### src/rtl/id_ex_if.sv
`default_nettype none
// ============================================================================
//  Module   : id_ex_if
//  Brief    : Bundle of IF/ID inputs, write-back bypass and EX-stage outputs
//  Revision : 1.0 - initial release
// ============================================================================
interface id_ex_if #(
    parameter int DATA_W = 32,
    parameter int REG_AW = 5
);
    logic              stall;
    logic              flush;
    logic              in_valid;
    logic [31:0]       instr;
    logic [31:0]       pc_plus4;
    logic [DATA_W-1:0] ReadData1;
    logic [DATA_W-1:0] ReadData2;
    logic              wb_reg_write;
    logic [REG_AW-1:0] wb_write_reg;
    logic [DATA_W-1:0] wb_write_data;

    logic              ex_valid;
    logic [31:0]       ex_pc_plus4;
    logic [DATA_W-1:0] ex_rs_data;
    logic [DATA_W-1:0] ex_rt_data;
    logic [DATA_W-1:0] ex_imm;
    logic [REG_AW-1:0] ex_rs;
    logic [REG_AW-1:0] ex_rt;
    logic [REG_AW-1:0] ex_rd;
    logic              ex_RegDst;
    logic              ex_ALUSrc;
    logic              ex_MemtoReg;
    logic              ex_RegWrite;
    logic              ex_MemRead;
    logic              ex_MemWrite;
    logic              ex_Branch;
    logic [1:0]        ex_ALUOp;
    logic              illegal_op;

    // Upstream side (IF/ID, register file, hazard unit, write-back)
    modport master (
        output stall, flush, in_valid, instr, pc_plus4, ReadData1, ReadData2,
               wb_reg_write, wb_write_reg, wb_write_data,
        input  ex_valid, ex_pc_plus4, ex_rs_data, ex_rt_data, ex_imm,
               ex_rs, ex_rt, ex_rd, ex_RegDst, ex_ALUSrc, ex_MemtoReg,
               ex_RegWrite, ex_MemRead, ex_MemWrite, ex_Branch, ex_ALUOp,
               illegal_op
    );

    // Pipeline register side
    modport slave (
        input  stall, flush, in_valid, instr, pc_plus4, ReadData1, ReadData2,
               wb_reg_write, wb_write_reg, wb_write_data,
        output ex_valid, ex_pc_plus4, ex_rs_data, ex_rt_data, ex_imm,
               ex_rs, ex_rt, ex_rd, ex_RegDst, ex_ALUSrc, ex_MemtoReg,
               ex_RegWrite, ex_MemRead, ex_MemWrite, ex_Branch, ex_ALUOp,
               illegal_op
    );
endinterface
`default_nettype wire

### src/rtl/id_ex_stage.sv
`default_nettype none
// ============================================================================
//  Module   : id_ex_stage
//  Brief    : MIPS ID/EX stage - main decode, WB bypass, sign-extend, EX regs
//  Revision : 1.0 - initial release
// ============================================================================
module id_ex_stage #(
    parameter int DATA_W = 32,
    parameter int REG_AW = 5
) (
    input  wire     clk,
    input  wire     rst,
    id_ex_if.slave  bus
);
    localparam logic [5:0] c_OP_RTYPE = 6'h00;
    localparam logic [5:0] c_OP_LW    = 6'h23;
    localparam logic [5:0] c_OP_SW    = 6'h2B;
    localparam logic [5:0] c_OP_BEQ   = 6'h04;
    localparam logic [5:0] c_OP_ADDI  = 6'h08;

    localparam logic [REG_AW-1:0] c_REG_ZERO = '0;

    // Control word order: RegDst ALUSrc MemtoReg RegWrite MemRead MemWrite Branch ALUOp[1:0]
    localparam int c_CTRL_W = 9;

    logic [5:0]          w_opcode;
    logic [REG_AW-1:0]   w_rs;
    logic [REG_AW-1:0]   w_rt;
    logic [REG_AW-1:0]   w_rd;
    logic                w_legal;
    logic [c_CTRL_W-1:0] w_ctrl;
    logic                w_byp_a;
    logic                w_byp_b;
    logic [DATA_W-1:0]   w_op_a;
    logic [DATA_W-1:0]   w_op_b;
    logic [DATA_W-1:0]   w_imm;

    logic                r_valid;
    logic [31:0]         r_pc_plus4;
    logic [DATA_W-1:0]   r_rs_data;
    logic [DATA_W-1:0]   r_rt_data;
    logic [DATA_W-1:0]   r_imm;
    logic [REG_AW-1:0]   r_rs;
    logic [REG_AW-1:0]   r_rt;
    logic [REG_AW-1:0]   r_rd;
    logic [c_CTRL_W-1:0] r_ctrl;
    logic                r_illegal_op;

    assign w_opcode = bus.instr[31:26];
    assign w_rs     = bus.instr[25:21];
    assign w_rt     = bus.instr[20:16];
    assign w_rd     = bus.instr[15:11];
    assign w_imm    = {{(DATA_W-16){bus.instr[15]}}, bus.instr[15:0]};

    always_comb begin
        w_legal = 1'b1;
        w_ctrl  = '0;
        case (w_opcode)
            c_OP_RTYPE: w_ctrl = 9'b1_0_0_1_0_0_0_10;
            c_OP_LW:    w_ctrl = 9'b0_1_1_1_1_0_0_00;
            c_OP_SW:    w_ctrl = 9'b0_1_0_0_0_1_0_00;
            c_OP_BEQ:   w_ctrl = 9'b0_0_0_0_0_0_1_01;
            c_OP_ADDI:  w_ctrl = 9'b0_1_0_1_0_0_0_00;
            default:    w_legal = 1'b0;
        endcase
    end

    // $0 is never forwarded so it keeps reading as zero from the file
    assign w_byp_a = bus.wb_reg_write && (bus.wb_write_reg != c_REG_ZERO) &&
                     (bus.wb_write_reg == w_rs);
    assign w_byp_b = bus.wb_reg_write && (bus.wb_write_reg != c_REG_ZERO) &&
                     (bus.wb_write_reg == w_rt);
    assign w_op_a  = w_byp_a ? bus.wb_write_data : bus.ReadData1;
    assign w_op_b  = w_byp_b ? bus.wb_write_data : bus.ReadData2;

    always_ff @(posedge clk or posedge rst) begin
        if (rst) begin
            r_valid      <= 1'b0;
            r_pc_plus4   <= '0;
            r_rs_data    <= '0;
            r_rt_data    <= '0;
            r_imm        <= '0;
            r_rs         <= '0;
            r_rt         <= '0;
            r_rd         <= '0;
            r_ctrl       <= '0;
            r_illegal_op <= 1'b0;
        end else if (bus.flush) begin
            // Bubble: kill valid and controls, data fields are don't-care
            r_valid    <= 1'b0;
            r_ctrl     <= '0;
            r_pc_plus4 <= bus.pc_plus4;
            r_rs_data  <= w_op_a;
            r_rt_data  <= w_op_b;
            r_imm      <= w_imm;
            r_rs       <= w_rs;
            r_rt       <= w_rt;
            r_rd       <= w_rd;
        end else if (!bus.stall) begin
            r_valid    <= bus.in_valid && w_legal;
            r_ctrl     <= bus.in_valid ? w_ctrl : '0;
            r_pc_plus4 <= bus.pc_plus4;
            r_rs_data  <= w_op_a;
            r_rt_data  <= w_op_b;
            r_imm      <= w_imm;
            r_rs       <= w_rs;
            r_rt       <= w_rt;
            r_rd       <= w_rd;
            if (bus.in_valid && !w_legal) begin
                r_illegal_op <= 1'b1;
            end
        end
    end

    assign bus.ex_valid    = r_valid;
    assign bus.ex_pc_plus4 = r_pc_plus4;
    assign bus.ex_rs_data  = r_rs_data;
    assign bus.ex_rt_data  = r_rt_data;
    assign bus.ex_imm      = r_imm;
    assign bus.ex_rs       = r_rs;
    assign bus.ex_rt       = r_rt;
    assign bus.ex_rd       = r_rd;
    assign bus.ex_RegDst   = r_ctrl[8];
    assign bus.ex_ALUSrc   = r_ctrl[7];
    assign bus.ex_MemtoReg = r_ctrl[6];
    assign bus.ex_RegWrite = r_ctrl[5];
    assign bus.ex_MemRead  = r_ctrl[4];
    assign bus.ex_MemWrite = r_ctrl[3];
    assign bus.ex_Branch   = r_ctrl[2];
    assign bus.ex_ALUOp    = r_ctrl[1:0];
    assign bus.illegal_op  = r_illegal_op;

endmodule
`default_nettype wire

### src/flat_wrapper.sv
// flat-port wrapper written by rule: the top's interface ports become plain ports
module id_ex_stage_flat 
#(
    parameter int DATA_W = 32,
    parameter int REG_AW = 5
)
  (clk, rst, bus_stall, bus_flush, bus_in_valid, bus_instr, bus_pc_plus4, bus_ReadData1, bus_ReadData2, bus_wb_reg_write, bus_wb_write_reg, bus_wb_write_data, bus_ex_valid, bus_ex_pc_plus4, bus_ex_rs_data, bus_ex_rt_data, bus_ex_imm, bus_ex_rs, bus_ex_rt, bus_ex_rd, bus_ex_RegDst, bus_ex_ALUSrc, bus_ex_MemtoReg, bus_ex_RegWrite, bus_ex_MemRead, bus_ex_MemWrite, bus_ex_Branch, bus_ex_ALUOp, bus_illegal_op);
  id_ex_if #(.DATA_W(DATA_W), .REG_AW(REG_AW)) bus_i ();
  input  wire clk;
  input  wire rst;
  input wire logic [$bits(bus_i.stall)-1:0] bus_stall;
  input wire logic [$bits(bus_i.flush)-1:0] bus_flush;
  input wire logic [$bits(bus_i.in_valid)-1:0] bus_in_valid;
  input wire logic [$bits(bus_i.instr)-1:0] bus_instr;
  input wire logic [$bits(bus_i.pc_plus4)-1:0] bus_pc_plus4;
  input wire logic [$bits(bus_i.ReadData1)-1:0] bus_ReadData1;
  input wire logic [$bits(bus_i.ReadData2)-1:0] bus_ReadData2;
  input wire logic [$bits(bus_i.wb_reg_write)-1:0] bus_wb_reg_write;
  input wire logic [$bits(bus_i.wb_write_reg)-1:0] bus_wb_write_reg;
  input wire logic [$bits(bus_i.wb_write_data)-1:0] bus_wb_write_data;
  output wire logic [$bits(bus_i.ex_valid)-1:0] bus_ex_valid;
  output wire logic [$bits(bus_i.ex_pc_plus4)-1:0] bus_ex_pc_plus4;
  output wire logic [$bits(bus_i.ex_rs_data)-1:0] bus_ex_rs_data;
  output wire logic [$bits(bus_i.ex_rt_data)-1:0] bus_ex_rt_data;
  output wire logic [$bits(bus_i.ex_imm)-1:0] bus_ex_imm;
  output wire logic [$bits(bus_i.ex_rs)-1:0] bus_ex_rs;
  output wire logic [$bits(bus_i.ex_rt)-1:0] bus_ex_rt;
  output wire logic [$bits(bus_i.ex_rd)-1:0] bus_ex_rd;
  output wire logic [$bits(bus_i.ex_RegDst)-1:0] bus_ex_RegDst;
  output wire logic [$bits(bus_i.ex_ALUSrc)-1:0] bus_ex_ALUSrc;
  output wire logic [$bits(bus_i.ex_MemtoReg)-1:0] bus_ex_MemtoReg;
  output wire logic [$bits(bus_i.ex_RegWrite)-1:0] bus_ex_RegWrite;
  output wire logic [$bits(bus_i.ex_MemRead)-1:0] bus_ex_MemRead;
  output wire logic [$bits(bus_i.ex_MemWrite)-1:0] bus_ex_MemWrite;
  output wire logic [$bits(bus_i.ex_Branch)-1:0] bus_ex_Branch;
  output wire logic [$bits(bus_i.ex_ALUOp)-1:0] bus_ex_ALUOp;
  output wire logic [$bits(bus_i.illegal_op)-1:0] bus_illegal_op;
  assign bus_i.stall = bus_stall;
  assign bus_i.flush = bus_flush;
  assign bus_i.in_valid = bus_in_valid;
  assign bus_i.instr = bus_instr;
  assign bus_i.pc_plus4 = bus_pc_plus4;
  assign bus_i.ReadData1 = bus_ReadData1;
  assign bus_i.ReadData2 = bus_ReadData2;
  assign bus_i.wb_reg_write = bus_wb_reg_write;
  assign bus_i.wb_write_reg = bus_wb_write_reg;
  assign bus_i.wb_write_data = bus_wb_write_data;
  assign bus_ex_valid = bus_i.ex_valid;
  assign bus_ex_pc_plus4 = bus_i.ex_pc_plus4;
  assign bus_ex_rs_data = bus_i.ex_rs_data;
  assign bus_ex_rt_data = bus_i.ex_rt_data;
  assign bus_ex_imm = bus_i.ex_imm;
  assign bus_ex_rs = bus_i.ex_rs;
  assign bus_ex_rt = bus_i.ex_rt;
  assign bus_ex_rd = bus_i.ex_rd;
  assign bus_ex_RegDst = bus_i.ex_RegDst;
  assign bus_ex_ALUSrc = bus_i.ex_ALUSrc;
  assign bus_ex_MemtoReg = bus_i.ex_MemtoReg;
  assign bus_ex_RegWrite = bus_i.ex_RegWrite;
  assign bus_ex_MemRead = bus_i.ex_MemRead;
  assign bus_ex_MemWrite = bus_i.ex_MemWrite;
  assign bus_ex_Branch = bus_i.ex_Branch;
  assign bus_ex_ALUOp = bus_i.ex_ALUOp;
  assign bus_illegal_op = bus_i.illegal_op;
  id_ex_stage #(.DATA_W(DATA_W), .REG_AW(REG_AW)) u_core (.clk(clk), .rst(rst), .bus(bus_i));
endmodule
### config.mk
export PLATFORM = ihp-sg13g2
export DESIGN_NAME = id_ex_stage_flat
export DESIGN_NICKNAME = d
export VERILOG_FILES = /design/src/rtl/id_ex_if.sv /design/src/rtl/id_ex_stage.sv /design/src/flat_wrapper.sv
export SDC_FILE = /design/constraint.sdc
export NUM_CORES = 1
export LEC_CHECK = 0
export BUFFER_PORTS_ARGS = -buffer_cell sg13g2_buf_2
export CAP_MARGIN = 5
export CORE_MARGIN = 20
export CORE_UTILIZATION = 49
export DETAILED_ROUTE_END_ITERATION = 8
export PLACE_DENSITY = 0.81
export SLEW_MARGIN = 20
export SYNTH_ARGS = -nofsm -noshare
export SYNTH_HDL_FRONTEND = slang
export SYNTH_SLANG_ARGS = --single-unit
### constraint.sdc
create_clock -name clk -period 3 [get_ports clk]
set_clock_uncertainty 0.05 [all_clocks]
set_input_delay 0 -clock clk [delete_from_list [all_inputs] [get_ports clk]]
set_output_delay 0 -clock clk [all_outputs]
set_load 0.01 [all_outputs]
==> results.ini, run 1 <==
[timing]
max_slew_margin_pct = 82.9
final-max-slew-violation-count = 0
fin_crit_sh_pct = 68.5
endpoints_failing_setup = 0
hold_viol = 0
rsz0062_at_grt = no
transition_at_the_pin_with_the_smallest_max_transition_slack_ps = 430
layout_min_cycle_time_ps = 2060
highest_clock_rate_mhz = 486
drv_fanout = 1
setup-tns-final_ps = 0

[layout]
drive_gt1_share_pct = 30.8
area.sequential_sq_mm = 0.00637
multi_input_area_sq_mm = 0.00462
areaGrowthSynthToFinish_pct = 58.9
antenna_cells_inserted = 0
nNetsFinal = 1396
fillers = 776
finish.utilization_pct = 81.0

[detailed_routing]
drt_wl_total_um = 44400
wl_metal2_um = 23400
vias = 7864
post-route-drc-count = 0
detailedRoute.firstPassIterationCount = 5
routed-wl-metal3_um = 17300
first_iter_violations = 780
top_layer = Metal5
vias_per_cell = 6.42
detailroute.wirelength.metal4_um = 3680
drtAntennaViolNets = 0
drt-wirelength-per-cell_um = 36.2

[critical_path]
critical_path_buf_inv_count = 7
worstPathCellList = dlygate4sd3_1, buf_2, or2_1, a221oi_1, buf_1, buf_2, buf_2, buf_1, nand4_1, nand3_1, dlygate4sd3_1
critPathMostFrequentCell = sg13g2_buf_2
cp_data_required_time_ps = 3190
cp_endpoint_kind = flip-flop
timing.critical_path.arrival_ps = 2250
critical_path_class = in -> reg
critical_path.top_delay_family = buffers and inverters
crit_path_top_delay_cell = sg13g2_dlygate4sd3_1
cp-start-kind = input port
crit_path_max_incr_delay_ps = 400
worst-path-max-fanout = 8
timing.reg2reg.worst_path_depth = 3
worstSetupPathDepth = 11

[synthesis]
yosysSeqAreaShare_pct = 52.8
yosys.cell_count.top_type = sg13g2_nand2_1
synth_cell_type_count = 27
top_post_synthesis_cells_by_count = 133 x sg13g2_nand2_1, 130 x sg13g2_dfrbpq_1, 65 x sg13g2_nand3_1
synthesis.yosys.warnings = 1
yosys.area.top_type_share_pct = 52.8
yosys_register_bits = 130
postSynthAreaPerCell_sq_um = 18.6
synth.net_count = 819
post_synth_main_area_contributors = sg13g2_dfrbpq_1 53%, sg13g2_mux2_1 8.7%, sg13g2_nand2_1 8.0%, sg13g2_a21o_1 6.7%, sg13g2_nand4_1 5.8%
syn-instance-count = 648
synthesis.area_sq_mm = 0.0121
most_frequently_used_flop_master_after_synthesis = sg13g2_dfrbpq_1
synth.largest_area_cell = sg13g2_dfrbpq_1

[placement]
finalWeightedCongestion = 0.646
detailedPlacementHpwl_um = 26800
quantity_of_i_o_buffers_inserted_on_ports = 324

[cts]
tritoncts.num_buffers = 49
max-clock-path-buffers = 3
cts-htree-levels = 5
clock-root-buffer = sg13g2_buf_8
worst_skew_late_latency_ps = 360
cts.repair_timing.setup_buffer_count = 0
tritoncts = done
clkTransAtPathRegs_ps = 30
cts_sinks = 130

[floorplan]
initial_utilization_pct = 51.0
fp.coreArea_sq_mm = 0.0237
chipWidth_um = 197
dieHeight_um = 197
n_tap_cell = 0
design.die.area_sq_mm = 0.0388
rows = 40
i_o_pins = 325

[global_routing]
grt_pass1_vias = 7640
grt_first_pass_wirelength_um = 63900
initial_antenna_violation_count = 0
grt_remaining_overflow = 0
groute.usage.overall_pct = 14.9
pin_count_of_the_biggest_net_entering_global_routing = 17

[worst_hold_path]
hold_class = in -> reg
hold_depth = 4

[run_status]
outcome = finished with violations
violated_checks = fanout limit

[power]
p_switching_mw = 1.08
worst_ir_drop_vdd_mv = 5.17
clockPowerShare_pct = 41.1
power_report.internal_total_mw = 4.43
pwr-share-seq_pct = 45.8
power.share.combinational_pct = 13.1
leakagePower_nw = 508
netSwitchingFraction_pct = 19.6
power-per-cell-area_mw_per_mm2 = 288

[flow_run]
drv.max_cap_violation_count = 0

-- per-layer routing --
layer | vias to the layer above | global-route usage (%)
Metal1 | 3524 | -
Metal2 | 3792 | 41.2
Metal3 | 540 | 19.8
Metal4 | 8 | 1.35
Metal5 | - | 0
-- tightest hold or removal path, delay by kind of cell --
kind	cells	cell delay, ps
buffers and inverters	1	70
AND/OR/NAND/NOR	3	330
-- stage by stage --
| stage | hold slack [ps] | power [mW] | area [sq um] | std cells | setup WS [ps] |
|---|---|---|---|---|---|
| 3_5_place_dp | 124 | 3.05 | 14700 | 996 | 1460 |
| 6_report | 30.4 | 5.52 | 19200 | 1225 | 944 |
| 3_3_place_gp | 124 | 3.04 | 14700 | 996 | 1480 |
| 5_1_grt | 26.6 | 5.65 | 19200 | 1225 | 854 |
| 4_1_cts | 10.9 | 5.44 | 19200 | 1225 | 1100 |
| 2_1_floorplan | 31.5 | 2.82 | 12100 | 648 | 520 |
-- power groups by stage --
stage               registers, mW  logic, mW  clock network [mW]
CTS                          2.52      0.685                2.23
global route                 2.53      0.765                2.36
floorplan                    2.56      0.253                   0
detailed placement           2.53      0.524                   0
global placement             2.53      0.513                   0
finish                       2.53      0.721                2.27
-- timing repair --
action / CTS / global route
gates resized for setup: 0 / 0
hold buffers: 178 / 0
endpoints found under the hold margin: 131 / 0
-- area by class of cell --
cell class,instances,area share (%)
Clock buffer,49,7.85
Clock inverter,2,0.0568
Inverter,6,0.170
Multi-Input combinational cell,429,24.1
Sequential cell,130,33.2
Timing Repair Buffer,609,34.6
-- sequential cells by signal, indices dropped and copies added (netlist names) --
register                count
u_core.bus.ex_imm          12
u_core.bus.ex_pc_plus4     32
u_core.bus.ex_rd            4
u_core.bus.ex_rs            5
u_core.bus.ex_rs_data      32
u_core.bus.ex_rt            5
u_core.bus.ex_rt_data      32
u_core.bus.ex_valid         1
u_core.bus.illegal_op       1
u_core.r_ctrl               6
-- path summary, 6_finish.rpt --
path | start | to | slack (ps)
min reg2reg | u_core.bus.ex_pc_plus4[1] | u_core.bus.ex_pc_plus4[1] | 270
max | bus_instr[20] | u_core.bus.ex_rt_data[11] | 940
max in group asynchronous | rst | u_core.bus.ex_rd[2] | 1570
max reg2reg | u_core.r_ctrl[2] | u_core.r_ctrl[2] | 1930
min | bus_wb_reg_write | u_core.bus.ex_rt_data[28] | 30
min in group asynchronous | rst | u_core.bus.ex_pc_plus4[21] | 260
-- logic make-up (layout without fill, tap and decap cells) --
group                  count (synthesis)  after routing  synth area share, %
AO/OA/AOI/OAI                         77             77                 7.91
buffers and inverters                 89            666                 8.91
flip-flops                           130            130                 52.8
AND/OR/NAND/NOR                      286            286                 20.7
multiplexers                          58             58                 8.73
XOR/XNOR                               8              8                0.963
-- cells in the final DEF, fill, tap and decap left out, types with 33 or more instances in the layout --
cell type and n:
sg13g2_dfrbpq_1 130, sg13g2_nand4_1 64, sg13g2_buf_2 327, sg13g2_nand3_1 65, sg13g2_dlygate4sd3_1 178, sg13g2_nand2_1 133
sg13g2_mux2_1 58, sg13g2_buf_1 104, sg13g2_a21o_1 64, sg13g2_buf_8 33
Note: power is estimated with default switching activity, not from simulation.
==> run 2: changes to the inputs <==
Clock period 3 ns to 2 ns, I/O delays scaled along.
==> run 2 against run 1 <==
Effect of this change: the run still ends with fanout limit unresolved; final cell count grew 0.57%; sequential power grew 50%; largest power group unchanged; combinational power grew 51%; count of clock-buffer cells in the layout is the same; highest routed layer unchanged; setup slack lost 700 ps; final area grew 0.45%.
==> results.ini, run 2 (synthesis gave the netlist of run 1 again) <==
[critical_path]
worstPathCellList = dlygate4sd3_1, buf_2, or2_1, a221oi_1, buf_4, buf_1, buf_1, a21o_1, nand3_1, dlygate4sd3_1
critical_path.top_delay_family = buffers and inverters
cp_endpoint_kind = flip-flop
critical_path_buf_inv_count = 6
cp-start-kind = input port
critical_path_class = in -> reg
cp_data_required_time_ps = 2190
timing.critical_path.arrival_ps = 1950
crit_path_top_delay_cell = sg13g2_dlygate4sd3_1
crit_path_max_incr_delay_ps = 410
worst-path-max-fanout = 7

[cts]
tritoncts = done
cts_sinks = 130
max-clock-path-buffers = 3
tritoncts.num_buffers = 49
post_cts_resized = 0
clock-root-buffer = sg13g2_buf_8
cts-htree-levels = 5
clkTransAtPathRegs_ps = 20
worst_skew_late_latency_ps = 360

[detailed_routing]
wl_metal2_um = 23400
detailedRoute.firstPassIterationCount = 5
drt_wl_total_um = 42900
drt-wirelength-per-cell_um = 34.8
top_layer = Metal5
post-route-drc-count = 0
first_iter_violations = 734
vias = 7704
drtAntennaViolNets = 0
detailroute.wirelength.metal4_um = 2930
vias_per_cell = 6.25
routed-wl-metal3_um = 16600

[timing]
endpoints_failing_setup = 0
rsz0062_at_grt = no
hold_viol = 0
highest_clock_rate_mhz = 570
max_slew_margin_pct = 79.4
transition_at_the_pin_with_the_smallest_max_transition_slack_ps = 516
layout_min_cycle_time_ps = 1760
fin_crit_sh_pct = 87.8
setup-tns-final_ps = 0
drv_fanout = 1
final-max-slew-violation-count = 0

[floorplan]
n_tap_cell = 0
design.die.area_sq_mm = 0.0388
fp.coreArea_sq_mm = 0.0237
initial_utilization_pct = 51.0
rows = 40
chipWidth_um = 197
i_o_pins = 325
dieHeight_um = 197

[global_routing]
initial_antenna_violation_count = 0
groute.usage.overall_pct = 14.4
grt_remaining_overflow = 0
pin_count_of_the_biggest_net_entering_global_routing = 17
grt_first_pass_wirelength_um = 62200
grt_pass1_vias = 7513

[layout]
finish.cell_count_without_fillers = 1232
areaGrowthSynthToFinish_pct = 59.6
layout_common_cells = 338 x sg13g2_buf_2, 175 x sg13g2_dlygate4sd3_1, 133 x sg13g2_nand2_1
most_common_library_cell_in_the_layout_ignoring_fill_and_taps = sg13g2_buf_2
antenna_cells_inserted = 0
drive_gt1_share_pct = 31.8
nNetsFinal = 1403

[placement]
finalWeightedCongestion = 0.658
quantity_of_i_o_buffers_inserted_on_ports = 324
detailedPlacementHpwl_um = 27400
placed_cells_incl_taps = 1005

[power]
power-per-cell-area_mw_per_mm2 = 430
leakagePower_nw = 501
worst_ir_drop_vdd_mv = 8.44

[run_status]
violated_checks = fanout limit
outcome = finished with violations

[worst_hold_path]
hold_class = in -> reg

[flow_run]
drv.max_cap_violation_count = 0

==> run 2: where the power goes <==
part | switching, mW | internal, mW | total, mW
Sequential | 0.0910 | 3.70 | 3.79
Combinational | 0.497 | 0.589 | 1.09
Clock | 1.03 | 2.37 | 3.40
Total | 1.62 | 6.66 | 8.28
==> run 2: what timing repair did <==
item | in CTS | in global routing
endpoints found under the setup margin | 0 | 1
setup buffers | 0 | 1
hold buffers | 175 | 0
endpoints found under the hold margin | 139 | 0
==> run 2: cell type report <==
cell class	instances	area, sq um
timing repair buffer	616	6710
sequential	130	6370
multi-input combinational	429	4620
fill	781	4410
clock buffer	49	1500
inverter	6	34.5
clock inverter	2	10.9
==> run 2: path summary, 6_finish.rpt <==
kind,slack (ps),cells after the start,startpoint,endpoint
worst min-delay path,70,3,bus_stall,u_core.bus.ex_rs[2]
worst min register to register,250,2,u_core.r_ctrl[3],u_core.r_ctrl[3]
max in group asynchronous,990,6,rst,u_core.bus.ex_rt_data[9]
worst max register to register,1040,3,u_core.r_ctrl[2],u_core.r_ctrl[2]
worst max-delay path,240,10,bus_instr[22],u_core.bus.ex_rs_data[22]
min in group asynchronous,390,4,rst,u_core.bus.ex_rs_data[11]
==> run 2: tightest hold or removal path, stage by stage <==
cell and delay, ps:
sg13g2_buf_2 70, sg13g2_nor2b_1 200, sg13g2_mux2_1 170
==> run 2: layer usage <==
metal	GRT usage (%)	up-vias
Metal1	-	3539
Metal2	40.0	3681
Metal3	19.3	476
Metal4	0.892	8
Metal5	0	-
==> run 2: metrics by stage <==
stage          instance area, sq um  setup slack, ps  hold slack (ps)  utilization [%]  power [mW]
3_3_place_gp                  14900              591              121             62.8        4.58
6_report                      19200              244             70.1             81.3        8.28
2_1_floorplan                 12100              605             31.5                -        4.21
5_1_grt                       19200             88.3             75.7             81.3        8.49
4_1_cts                       19200             45.0             19.9             81.3        8.18
3_5_place_dp                  14900              557              132             62.8        4.60
